## config.mk

```make
export PLATFORM = asap7
export DESIGN_NAME = encoder_4_to_2_seq
export DESIGN_NICKNAME = d
export VERILOG_FILES = /design/src/rtl/encoder_pkg.sv /design/src/rtl/priority_select_4.sv /design/src/rtl/encoder_4_to_2_seq.sv
export SDC_FILE = /design/constraint.sdc
export NUM_CORES = 1
export LEC_CHECK = 0
export BUFFER_PORTS_ARGS = -buffer_cell BUFx4_ASAP7_75t_R
export CAP_MARGIN = 20
export CORE_MARGIN = 0.5
export CORE_UTILIZATION = 45
export CORNER = BC
export CTS_BUF_LIST = BUFx16f_ASAP7_75t_R
export DETAILED_ROUTE_END_ITERATION = 8
export PLACE_DENSITY = 0.68
export SYNTH_ARGS = -nofsm -noshare
export SYNTH_HDL_FRONTEND = slang
export SYNTH_SLANG_ARGS = --single-unit
```

## constraint.sdc

```tcl
# times in ps, capacitances in fF
create_clock -name CLK -period 191 [get_ports CLK]
set_input_delay 28.65 -clock CLK [delete_from_list [all_inputs] [get_ports CLK]]
set_output_delay 28.65 -clock CLK [all_outputs]
set_load 3 [all_outputs]
```

## src/rtl/encoder_pkg.sv

```systemverilog
// Shared constants for the sequential 4-to-2 encoder and its priority selector.
package encoder_pkg;

  localparam int unsigned CODE_W  = 2;
  localparam int unsigned N_LINES = 4;

  localparam logic ST_IDLE    = 1'b0;
  localparam logic ST_PRESENT = 1'b1;

endpackage

```

## src/rtl/priority_select_4.sv

```systemverilog
// Combinational 4-way request selector: fixed (highest index wins) or
// round-robin (first set index at or after start, modulo 4).
module priority_select_4
  import encoder_pkg::*;
(
  input  logic [N_LINES-1:0] pending,
  input  logic [CODE_W-1:0]  start,
  input  logic               ROTATE,
  output logic [CODE_W-1:0]  sel,
  output logic               any
);

  logic [CODE_W-1:0] idx;

  always_comb begin
    sel = '0;
    idx = '0;
    any = |pending;
    if (ROTATE) begin
      // Walk offsets from farthest to nearest so the nearest set index is the last write.
      for (int unsigned k = N_LINES; k > 0; k--) begin
        idx = start + CODE_W'(k - 1);
        if (pending[idx]) sel = idx;
      end
    end else begin
      for (int unsigned k = 0; k < N_LINES; k++) begin
        if (pending[k]) sel = CODE_W'(k);
      end
    end
  end

endmodule

```

## src/rtl/encoder_4_to_2_seq.sv

```systemverilog
// Sequential 4-to-2 encoder: OR-merges line requests into a pending register and
// presents one code at a time, held until acknowledged.
module encoder_4_to_2_seq
  import encoder_pkg::*;
#(
  parameter logic ROTATE = 1'b0
) (
  input  logic CLK,
  input  logic RST,
  input  logic EN,
  input  logic D0,
  input  logic D1,
  input  logic D2,
  input  logic D3,
  input  logic ACK,
  output logic A0,
  output logic A1,
  output logic V
);

  logic [N_LINES-1:0] pending_q, pending_d;
  logic [CODE_W-1:0]  code_q, code_d;
  logic [CODE_W-1:0]  last_q, last_d;
  logic               state_q, state_d;

  logic [N_LINES-1:0] cap;
  logic [N_LINES-1:0] served_mask;
  logic [N_LINES-1:0] cleared;
  logic [N_LINES-1:0] sel_in;
  logic [CODE_W-1:0]  sel_start;
  logic [CODE_W-1:0]  sel;
  logic               sel_any;
  logic               ack_fire;

  assign cap      = EN ? {D3, D2, D1, D0} : '0;
  assign ack_fire = (state_q == ST_PRESENT) && ACK;

  always_comb begin
    served_mask         = '0;
    served_mask[code_q] = 1'b1;
  end

  assign cleared = pending_q & ~served_mask;

  // On ACK the next code comes from what remains pending; same-edge captures only
  // matter when nothing else remains, which keeps a re-requested line presented.
  always_comb begin
    sel_in    = pending_q;
    sel_start = last_q + 2'd1;
    if (ack_fire) begin
      sel_in    = (|cleared) ? cleared : cap;
      sel_start = code_q + 2'd1;
    end
  end

  priority_select_4 u_sel (
    .pending (sel_in),
    .start   (sel_start),
    .ROTATE  (ROTATE),
    .sel     (sel),
    .any     (sel_any)
  );

  always_comb begin
    pending_d = (ack_fire ? cleared : pending_q) | cap;
    state_d   = state_q;
    code_d    = code_q;
    last_d    = last_q;
    if (state_q == ST_IDLE) begin
      if (sel_any) begin
        code_d  = sel;
        state_d = ST_PRESENT;
      end
    end else if (ACK) begin
      last_d = code_q;
      if (sel_any) code_d  = sel;
      else         state_d = ST_IDLE;
    end
  end

  always_ff @(posedge CLK or posedge RST) begin
    if (RST) begin
      pending_q <= '0;
      state_q   <= ST_IDLE;
      code_q    <= '0;
      last_q    <= 2'd3;
    end else begin
      pending_q <= pending_d;
      state_q   <= state_d;
      code_q    <= code_d;
      last_q    <= last_d;
    end
  end

  assign A1 = code_q[1];
  assign A0 = code_q[0];
  assign V  = state_q;

endmodule

```

Word level (Yosys, flattened, before mapping):

Cells that the tools add are included.

* magnitude comparators: 2
* eq/ne operators: 1
* multiplexer cells: 15
* bitwise gates (word level): 3
* reductions and logical operators: 4

Operator list (count)
* 4-bit two-way mux: 4
* 2-bit two-way mux: 5
* 4-bit OR reduction: 2
* 1-bit two-way mux: 5
* 4-bit bitwise AND: 1
* 4-bit inverter: 1
* 4-bit bitwise OR: 1
* 2-bit by 3-bit < comparator with 1-bit output (second input constant): 1
* 1-bit demux with 2-bit select: 1
* 2-bit by 1-bit greater-or-equal comparator with 1-bit output (second input constant): 1
* 1-bit logical AND: 2
* 2-bit != test (second input constant): 1

* word-level logic and storage cells: 28
* output and inout bits: 3
* register bits after elaboration: 7

Longest topological paths before layout:

Gate-level depths: netlist (run 1).

* word-level depth: 15
* depth in mapped cells: 8
* mapped depth without buffers: 6

Hierarchy:

From an unflattened synthesis (run 1), not the netlist that was laid out.

* cells, all modules: 81
* area total of the unflattened synthesis: 10.016 um^2

By module, submodules not included
* encoder_4_to_2_seq: seq. area each 3.412 um^2, instances 1, cells an instance 61, area each 8.238 um^2
* priority_select_4: seq. area each 0.000 um^2, instances 1, cells an instance 20, area each 1.779 um^2

Worst setup path before layout (run 1):

No wires, ideal clock.

* path kind: register -> register
* start: register code_q[0]
* end: register code_q[0]
* setup slack: 8.4 ps
* data arrival time: 167.4 ps
* cell stages (with the launch flop): 9
* setup time: 15.2 ps
* buffers on the path: 2
* cells stage by stage: DFFASRHQNx1 > BUFx6f > AND2x4 > AO21x1 > AO21x1 > BUFx6f > OA21x2 > OR3x1 > AOI211x1

* word-level cells in the longest chain between the ends: 15
* elaborated cells between the ends (all ways): 17

Ends and longest elaborated chain
* from (decl): line encoder_4_to_2_seq.sv:22 `logic [CODE_W-1:0] code_q, code_d;`
* from (signal assigned): line encoder_4_to_2_seq.sv:90 `code_q <= code_d;`
* 2-bit by 3-bit < comparator with 1-bit output (implied by the code) / 2-bit by 1-bit greater-or-equal comparator with 1-bit output (equally long branches): line encoder_4_to_2_seq.sv:40 `served_mask[code_q] = 1'b1;`
* 1-bit logical AND (implied by the code): line encoder_4_to_2_seq.sv:40
* 1-bit two-way mux (implied by the code): line encoder_4_to_2_seq.sv:40
* 1-bit demux with 2-bit select: line encoder_4_to_2_seq.sv:40
* 4-bit inverter: line encoder_4_to_2_seq.sv:43 `assign cleared = pending_q & ~served_mask;`
* 4-bit bitwise AND: line encoder_4_to_2_seq.sv:43
* 4-bit OR reduction: line encoder_4_to_2_seq.sv:51 `sel_in = (|cleared) ? cleared : cap;`
* 4-bit two-way mux: line encoder_4_to_2_seq.sv:51
* 4-bit two-way mux: line encoder_4_to_2_seq.sv:50 `if (ack_fire) begin`
* 1-bit two-way mux: line priority_select_4.sv:27 `if (pending[k]) sel = CODE_W'(k);`
* 2-bit two-way mux (2 in series): line priority_select_4.sv:27
* 2-bit two-way mux (*): line encoder_4_to_2_seq.sv:70, encoder_4_to_2_seq.sv:76
* 2-bit two-way mux: line encoder_4_to_2_seq.sv:74 `end else if (ACK) begin`
* 2-bit two-way mux (*): line encoder_4_to_2_seq.sv:69 `if (state_q == ST_IDLE) begin`

Mark *: on every way between the ends. The rest lies on a longest branch, timed or not. The select of a mux whose other input is x is not followed.
A chain may end at the register's enable or synchronous reset.

Final worst setup path (run 1):

Ends and elaborated chain as after synthesis.

==> summary.md, run 1 <==
| Metric | Value |
|---|---|
| Run status | `complete, but fails checks` |
| Failing checks | `negative setup slack` |
| Biggest area contributors in the synthesized netlist | `DFFASRHQNx1, AO21x1, AND2x2` |
| Critical register-to-register path startpoint | `code_q[0]` |
| Total routing resource utilization after global routing | `8.518%` |
| RSZ-0062 raised after global routing | `true` |
| Overall die width | `5.357 um` |
| Number of I/O pins | `11` |
| Highest-count cells in the layout ignoring fill and taps | `BUFx3, BUFx4, AO21x1` |
| Clock slew at reported path FFs | `6 ps` |
| Latest clock arrival within the worst-skew pair | `26 ps` |
| Commonest non-fill, non-tap cell in the layout | `BUFx3` |
| Number of setup violations in the final report | `1` |
| Final routed wirelength across all metal layers | `177 um` |
| Largest driver fanout on the critical path | `4` |
| Tmin final | `191.5 ps` |
| Synth Register Bits | `7` |
| VDD IR-drop max | `17330 uV` |
| Effective utilization at floorplan | `49.45%` |
| Worst Tran Pin Value | `42.09 ps` |
| Wire length of the first global-routing pass | `298 um` |
| Hold Buf Count CTS | `0` |
| Cell count of the worst reg-to-reg path | `6` |
| Arrival time of data at the critical path endpoint | `204 ps` |
| Clock buffer depth | `2` |
| Number of endpoints with negative hold slack in the final report | `0` |
| Most common cell type on the critical path | `OR4x1` |
| Share of final-layout standard cells stronger than drive strength 1 | `47.92%` |
| TritonCTS Buffers | `3` |
| Diodes inserted | `0` |
| WS Path Type | `reg -> reg` |
| IO buf count | `10` |
| Endpoint of the lowest-slack register-to-register path | `code_q[0]` |
| Number of levels the H-tree was split into | `1` |
| Remaining global-route overflow | `0` |
| Critical-path cell list | `BUFx3 -> OR4x1 -> AND2x2 -> OR4x1 -> OR3x1 -> AOI211x1` |
| Longest individual stage delay on the worst path | `49 ps` |
| Vias/cell | `5.960` |
| Final weighted congestion in routability-driven placement | `0.5082` |
| Placeable Area | `17.28 um^2` |
| Crit path buffers/inverters | `1` |
| HPWL Detailed | `135.7 um` |
| Post-detailed-route count of antenna-violating nets | `0` |
| Area growth from synthesis to final layout | `45.39%` |
| Critical Path Source Type | `flip-flop` |
| Maxcap violations | `0` |
| Cell count after synthesis | `67` |
| Data required time of the critical path | `203 ps` |
| Filler Cells Inserted | `92` |
| CP endpoint kind | `flip-flop` |
| Design area | `12.42 um^2` |
| Vertical die dimension | `5.357 um` |
| CP top delay family | `simple AND/OR/NAND/NOR gates` |
| Mean instance size in the synthesized netlist | `0.1275 um^2` |
| CP max-delay cell | `DFFASRHQNx1` |
| Highest Clock Rate | `5.221 GHz` |
| CTS tree | `done` |
| Share of the synthesized area in the top cell type | `31.06%` |
| Area after detailed placement | `11.21 um^2` |
| Top cell type by total area after synthesis | `DFFASRHQNx1` |
| Final setup margin | `-0.5436 ps` |
| YS warnings | `1` |
| Final setup skew | `0.7965 ps` |
| Clock root buffer master | `BUFx16f` |
| Relative slew margins | `86.85%` |
| Min-delay worst type | `in -> async` |
| Pwr dens | `41570 nW/um^2` |
| Area of the mapped netlist | `8.544 um^2` |
| # rows | `15` |
| Initial drt markers | `3` |
| Overall via count from detail_route | `751` |
| Pin count of the biggest net entering global routing | `10` |
| Post-detailed-route DRC marker count | `0` |
| Count of cell types in the netlist | `26` |
| Die area | `28.70 um^2` |
| Register-to-register path setup slack | `-0.5 ps` |
| Sum of internal, switching and leakage power | `0.5163 mW` |
| Final-report max-slew violation count | `0` |
| Leakage power of the design | `7.567 nW` |
| Post-Place Setup Slack | `0.7371 ps` |
| Length of the first detailed-routing pass in iterations | `2` |
| Final #Nets | `105` |
| Sink count of the clock tree | `7` |
| Average wire per cell in the routed design | `1.405 um` |
| Final sum of negative setup slack | `-0.5436 ps` |
| Sequential-to-total area share from yosys stat | `31.06%` |
| Final clock period utilization by the worst path | `100.3%` |
| Number of global-route vias before repair | `717` |
[synthesized netlist by cell type]
cell type    count
AO21x1           9
AND2x2           7
DFFASRHQNx1      7
INVx1            5
AND4x1           3
AOI211x1         3
NOR2x1           3
OR4x1            3
AND3x1           2
AND5x1           2
AOI21x1          2
BUFx6f           2
INVx2            2
OA211x2          2
OA21x2           2
OR2x2            2
OR3x1            2
AND2x4           1
AO22x1           1
AO22x2           1
BUFx2            1
INVx4            1
OA22x2           1
OAI21x1          1
OAI22x1          1
TIEHIx1          1
[worst reg2reg max path, delay by kind of cell, from the launching register on]
| kind | cells | stage delay (ps) |
|---|---|---|
| AND/OR/NAND/NOR | 4 | 95 |
| buffers and inverters | 1 | 21 |
| AO/OA/AOI/OAI | 1 | 12 |
| flip-flops | 1 | 49 |
[kinds of logic (layout without fill, tap and decap cells)]
logic type / Yosys count / after routing / synth area share, %
DFF: 7 / 7 / 31.06
AOI/OAI and AO/OA: 23 / 23 / 31.23
other: 1 / 7 / 0.5119
buffers and inverters: 11 / 34 / 9.215
and+or+nand+nor: 25 / 25 / 27.99
[final cells by class]
type | instances | area, um^2 | share of cell area (%)
tie cells | 7 | 0.3062 | 2.465
clock buffers | 3 | 0.9623 | 7.746
repair buffers | 22 | 2.070 | 16.67
flip-flops and latches | 7 | 2.654 | 21.36
clock inverters | 1 | 0.05832 | 0.4695
multi-input cells | 48 | 5.074 | 40.84
well taps | 30 | 0.8748 | 7.042
inverters | 8 | 0.4228 | 3.404
[per-stage QoR]
step                      utilization, %  hold slack [ps]  std cells
final                              71.90            15.77        126
after floorplan                        -            26.09         73
after CTS                          71.31            15.45        125
after global routing               71.90            15.83        126
after global placement             64.89            42.74        120
after detailed placement           64.89            42.84        120
[power by group]
group	switching [mW]	internal, mW
sequential	0.0236	0.0851
combinational	0.101	0.128
clock	0.0347	0.144
[how the worst max path moves through the flow]
stage                    from        end  slack, ps  depth (start not counted)
finish              code_q[0]  code_q[0]       -0.5                          6
global route        code_q[0]  code_q[0]         -4                          6
CTS                 code_q[0]  code_q[0]       -0.8                          6
detailed placement  code_q[0]  code_q[0]        0.7                          6
global placement    code_q[0]  code_q[0]          1                          6
floorplan           code_q[0]  code_q[0]          8                          8
[routing by layer]
metal / track usage [%] / part of all wire [%] / vias up / routed length [um]
M5: 1.580 / 1.1 / 0 / 2
M2: 19.21 / 38 / 403 / 68
M1: - / - / 293 / -
M6: 0 / 0 / 0 / 0
M7: 0 / 0 / - / 0
M3: 17.50 / 51 / 50 / 91
M4: 3.049 / 7.9 / 5 / 14
[sequential cells by signal (all words and copies together) (netlist names)]
register and cells:
V 1, pending_q 4, code_q 2
[repair_timing]
item                       CTS  global route
setup endpoints to repair    1             2
setup buffers                1             1
resized for setup            0             1
pin swaps                    1             0
(Power assumes the default switching activity.)
==> run 2: changes to the inputs <==
--- a/config.mk
+++ b/config.mk
@@ -8,11 +8,12 @@
 export BUFFER_PORTS_ARGS = -buffer_cell BUFx4_ASAP7_75t_R
 export CAP_MARGIN = 20
 export CORE_MARGIN = 0.5
-export CORE_UTILIZATION = 45
+export CORE_UTILIZATION = 40
 export CORNER = BC
 export CTS_BUF_LIST = BUFx16f_ASAP7_75t_R
 export DETAILED_ROUTE_END_ITERATION = 8
-export PLACE_DENSITY = 0.68
+export HOLD_SLACK_MARGIN = 10.0
+export PLACE_DENSITY = 0.62
 export SYNTH_ARGS = -nofsm -noshare
 export SYNTH_HDL_FRONTEND = slang
 export SYNTH_SLANG_ARGS = --single-unit
==> run 2 against run 1 <==
The run now ends clean; flip-flop and latch count stayed put; core utilization decreased by 9.8 points; sequential power hardly changed; first-iteration DRC count increased to 2.7 times the previous value; combinational power decreased by 9.2%; critical path type unchanged.
==> summary.md, run 2 (synthesis results as in run 1) <==
| Metric | Value |
|---|---|
| Run status | `completed` |
| Data required time of the critical path | `203 ps` |
| Critical register-to-register path startpoint | `code_q[0]` |
| CP max-delay cell | `DFFASRHQNx1` |
| Total setup buffers inserted after CTS | `0` |
| WS Path Type | `reg -> reg` |
| Vias/cell | `5.726` |
| RSZ-0062 raised after global routing | `true` |
| Cell internal power dissipation | `0.3425 mW` |
| Clock buffer depth | `2` |
| Pin count of the biggest net entering global routing | `10` |
| Arrival time of data at the critical path endpoint | `203 ps` |
| Min-delay worst type | `in -> async` |
| Clock root buffer master | `BUFx16f` |
| CTS tree | `done` |
| Final sum of negative setup slack | `0 ps` |
| Initial drt markers | `8` |
| Share of final-layout standard cells stronger than drive strength 1 | `44.57%` |
| Clock slew at reported path FFs | `6 ps` |
| Maxcap violations | `0` |
| Final setup skew | `0.5846 ps` |
| Total routing resource utilization after global routing | `8.708%` |
| Combinational cell fraction of total power | `41.9%` |
| Overall die width | `5.621 um` |
| Pwr dens | `40750 nW/um^2` |
| Share of power burned in the clock network | `35.9%` |
| Diodes inserted | `0` |
| # rows | `16` |
| Largest register by flop count | `pending_q` |
| Effective utilization at floorplan | `43.60%` |
| Die area | `31.60 um^2` |
| Number of levels the H-tree was split into | `1` |
| Critical-path cell list | `BUFx6f -> INVx4 -> OR4x1 -> AND2x2 -> OR4x1 -> OR3x1 -> AOI211x1` |
| Fraction of power spent switching nets | `30.95%` |
| Length of the first detailed-routing pass in iterations | `3` |
| M3 layer wire length in the routed design | `94 um` |
| Crit path from | `code_q[0]` |
| Average wire per cell in the routed design | `1.427 um` |
| Sum of routed wire segments on M2 | `67 um` |
| VDD IR-drop max | `18040 uV` |
| CP endpoint kind | `flip-flop` |
| Sequential standard cell area | `2.654 um^2` |
| Number of global-route vias before repair | `727` |
| Final routed wirelength across all metal layers | `177 um` |
| Relative slew margins | `86.57%` |
| Placeable Area | `19.60 um^2` |
| Sum of internal, switching and leakage power | `0.4961 mW` |
| TritonCTS Buffers | `3` |
| Crit path buffers/inverters | `2` |
| Final #Nets | `101` |
| Net switching power | `0.1535 mW` |
| Number of I/O pins | `11` |
| Post-detailed-route DRC marker count | `0` |
| CP top delay family | `simple AND/OR/NAND/NOR gates` |
| HPWL Detailed | `148.3 um` |
| Number of endpoints with negative hold slack in the final report | `0` |
| Wire length of the first global-routing pass | `308 um` |
| Sink count of the clock tree | `7` |
| Number of setup violations in the final report | `0` |
| IO buf count | `10` |
| Filler Cells Inserted | `108` |
| Max FFs per register | `4` |
| Largest driver fanout on the critical path | `6` |
| Portion of total power attributed to sequential cells | `22.2%` |
| Post-detailed-route count of antenna-violating nets | `0` |
| Leakage power of the design | `7.361 nW` |
| Tmin final | `190.9 ps` |
| Remaining global-route overflow | `0` |
| Commonest non-fill, non-tap cell in the layout | `BUFx4` |
| Final weighted congestion in routability-driven placement | `0.5053` |
| Final clock period utilization by the worst path | `99.96%` |
| Longest individual stage delay on the worst path | `50 ps` |
| Most common cell type on the critical path | `OR4x1` |
| Final-report max-slew violation count | `0` |
| Latest clock arrival within the worst-skew pair | `26 ps` |
| Highest Clock Rate | `5.238 GHz` |
| Vertical die dimension | `5.621 um` |
| Critical Path Source Type | `flip-flop` |
| Overall via count from detail_route | `710` |
| Routed length on M4 | `13 um` |
| Highest-count cells in the layout ignoring fill and taps | `BUFx4, AO21x1` |
| Area growth from synthesis to final layout | `42.49%` |
| Worst Tran Pin Value | `42.98 ps` |
| Area of the multi-input gates | `5.074 um^2` |
[run 2: per-stage QoR]
stage / utilization, % / std cells / cell area [um^2] / hold WS [ps] / worst slack, ps
finish: 62.13 / 124 / 12.17 / 15.72 / 0.08218
global route: 62.13 / 124 / 12.17 / 16.73 / -3.996
CTS: 62.13 / 124 / 12.17 / 15.99 / 0.4139
detailed placement: 56.92 / 120 / 11.15 / 42.63 / -0.1999
global placement: 56.92 / 120 / 11.15 / 42.66 / 1.938
floorplan: - / 73 / 8.806 / 26.09 / 8.378
[run 2: path summary, 6_finish.rpt]
| path | end | slack [ps] | depth (start not counted) |
|---|---|---|---|
| max | code_q[0] | 0.08 | 7 |
| min | pending_q[0] | 16 | 2 |
| max reg2reg | code_q[0] | 0.08 | 7 |
| min reg2reg | code_q[1] | 62 | 2 |
| max in group asynchronous | pending_q[1] | 166 | 2 |
| min in group CLK | pending_q[1] | 22 | 2 |
[run 2: timing repair]
action                                  CTS  global route
endpoints found under the setup margin    1             2
pin swaps                                 1             0
cloned                                    0             0
gates resized for setup                   1             0
hold buffers                              0             0
[run 2: metal layers]
metal / share of wire (%) / track usage [%]
M7: 0 / 0
M6: 0 / 0
M5: 1.1 / 1.353
M4: 7.3 / 4.221
M3: 53 / 18.28
M2: 38 / 18.51
[run 2: cell type report]
class	count	share of cell area, %
clock buffers	3	7.904
clock inverters	1	0.3593
inverters	8	3.473
multi-input cells	48	41.68
flip-flops and latches	7	21.80
well taps	32	7.665
tie cells	7	2.515
repair buffers	18	14.61
[run 2: worst register-to-register path, stage by stage, from the launching register on]
cell	delay, ps
DFFASRHQNx1	50
BUFx6f	20
INVx4	6
OR4x1	26
AND2x2	16
OR4x1	26
OR3x1	22
AOI211x1	12
[run 2: power by group through the flow]
stage	Clock [mW]	Sequential, mW	Combinational, mW
after floorplan	0	0.105	0.150
after global placement	0	0.111	0.208
after detailed placement	0	0.111	0.207
after CTS	0.179	0.110	0.208
after global routing	0.182	0.112	0.217
final	0.178	0.110	0.208
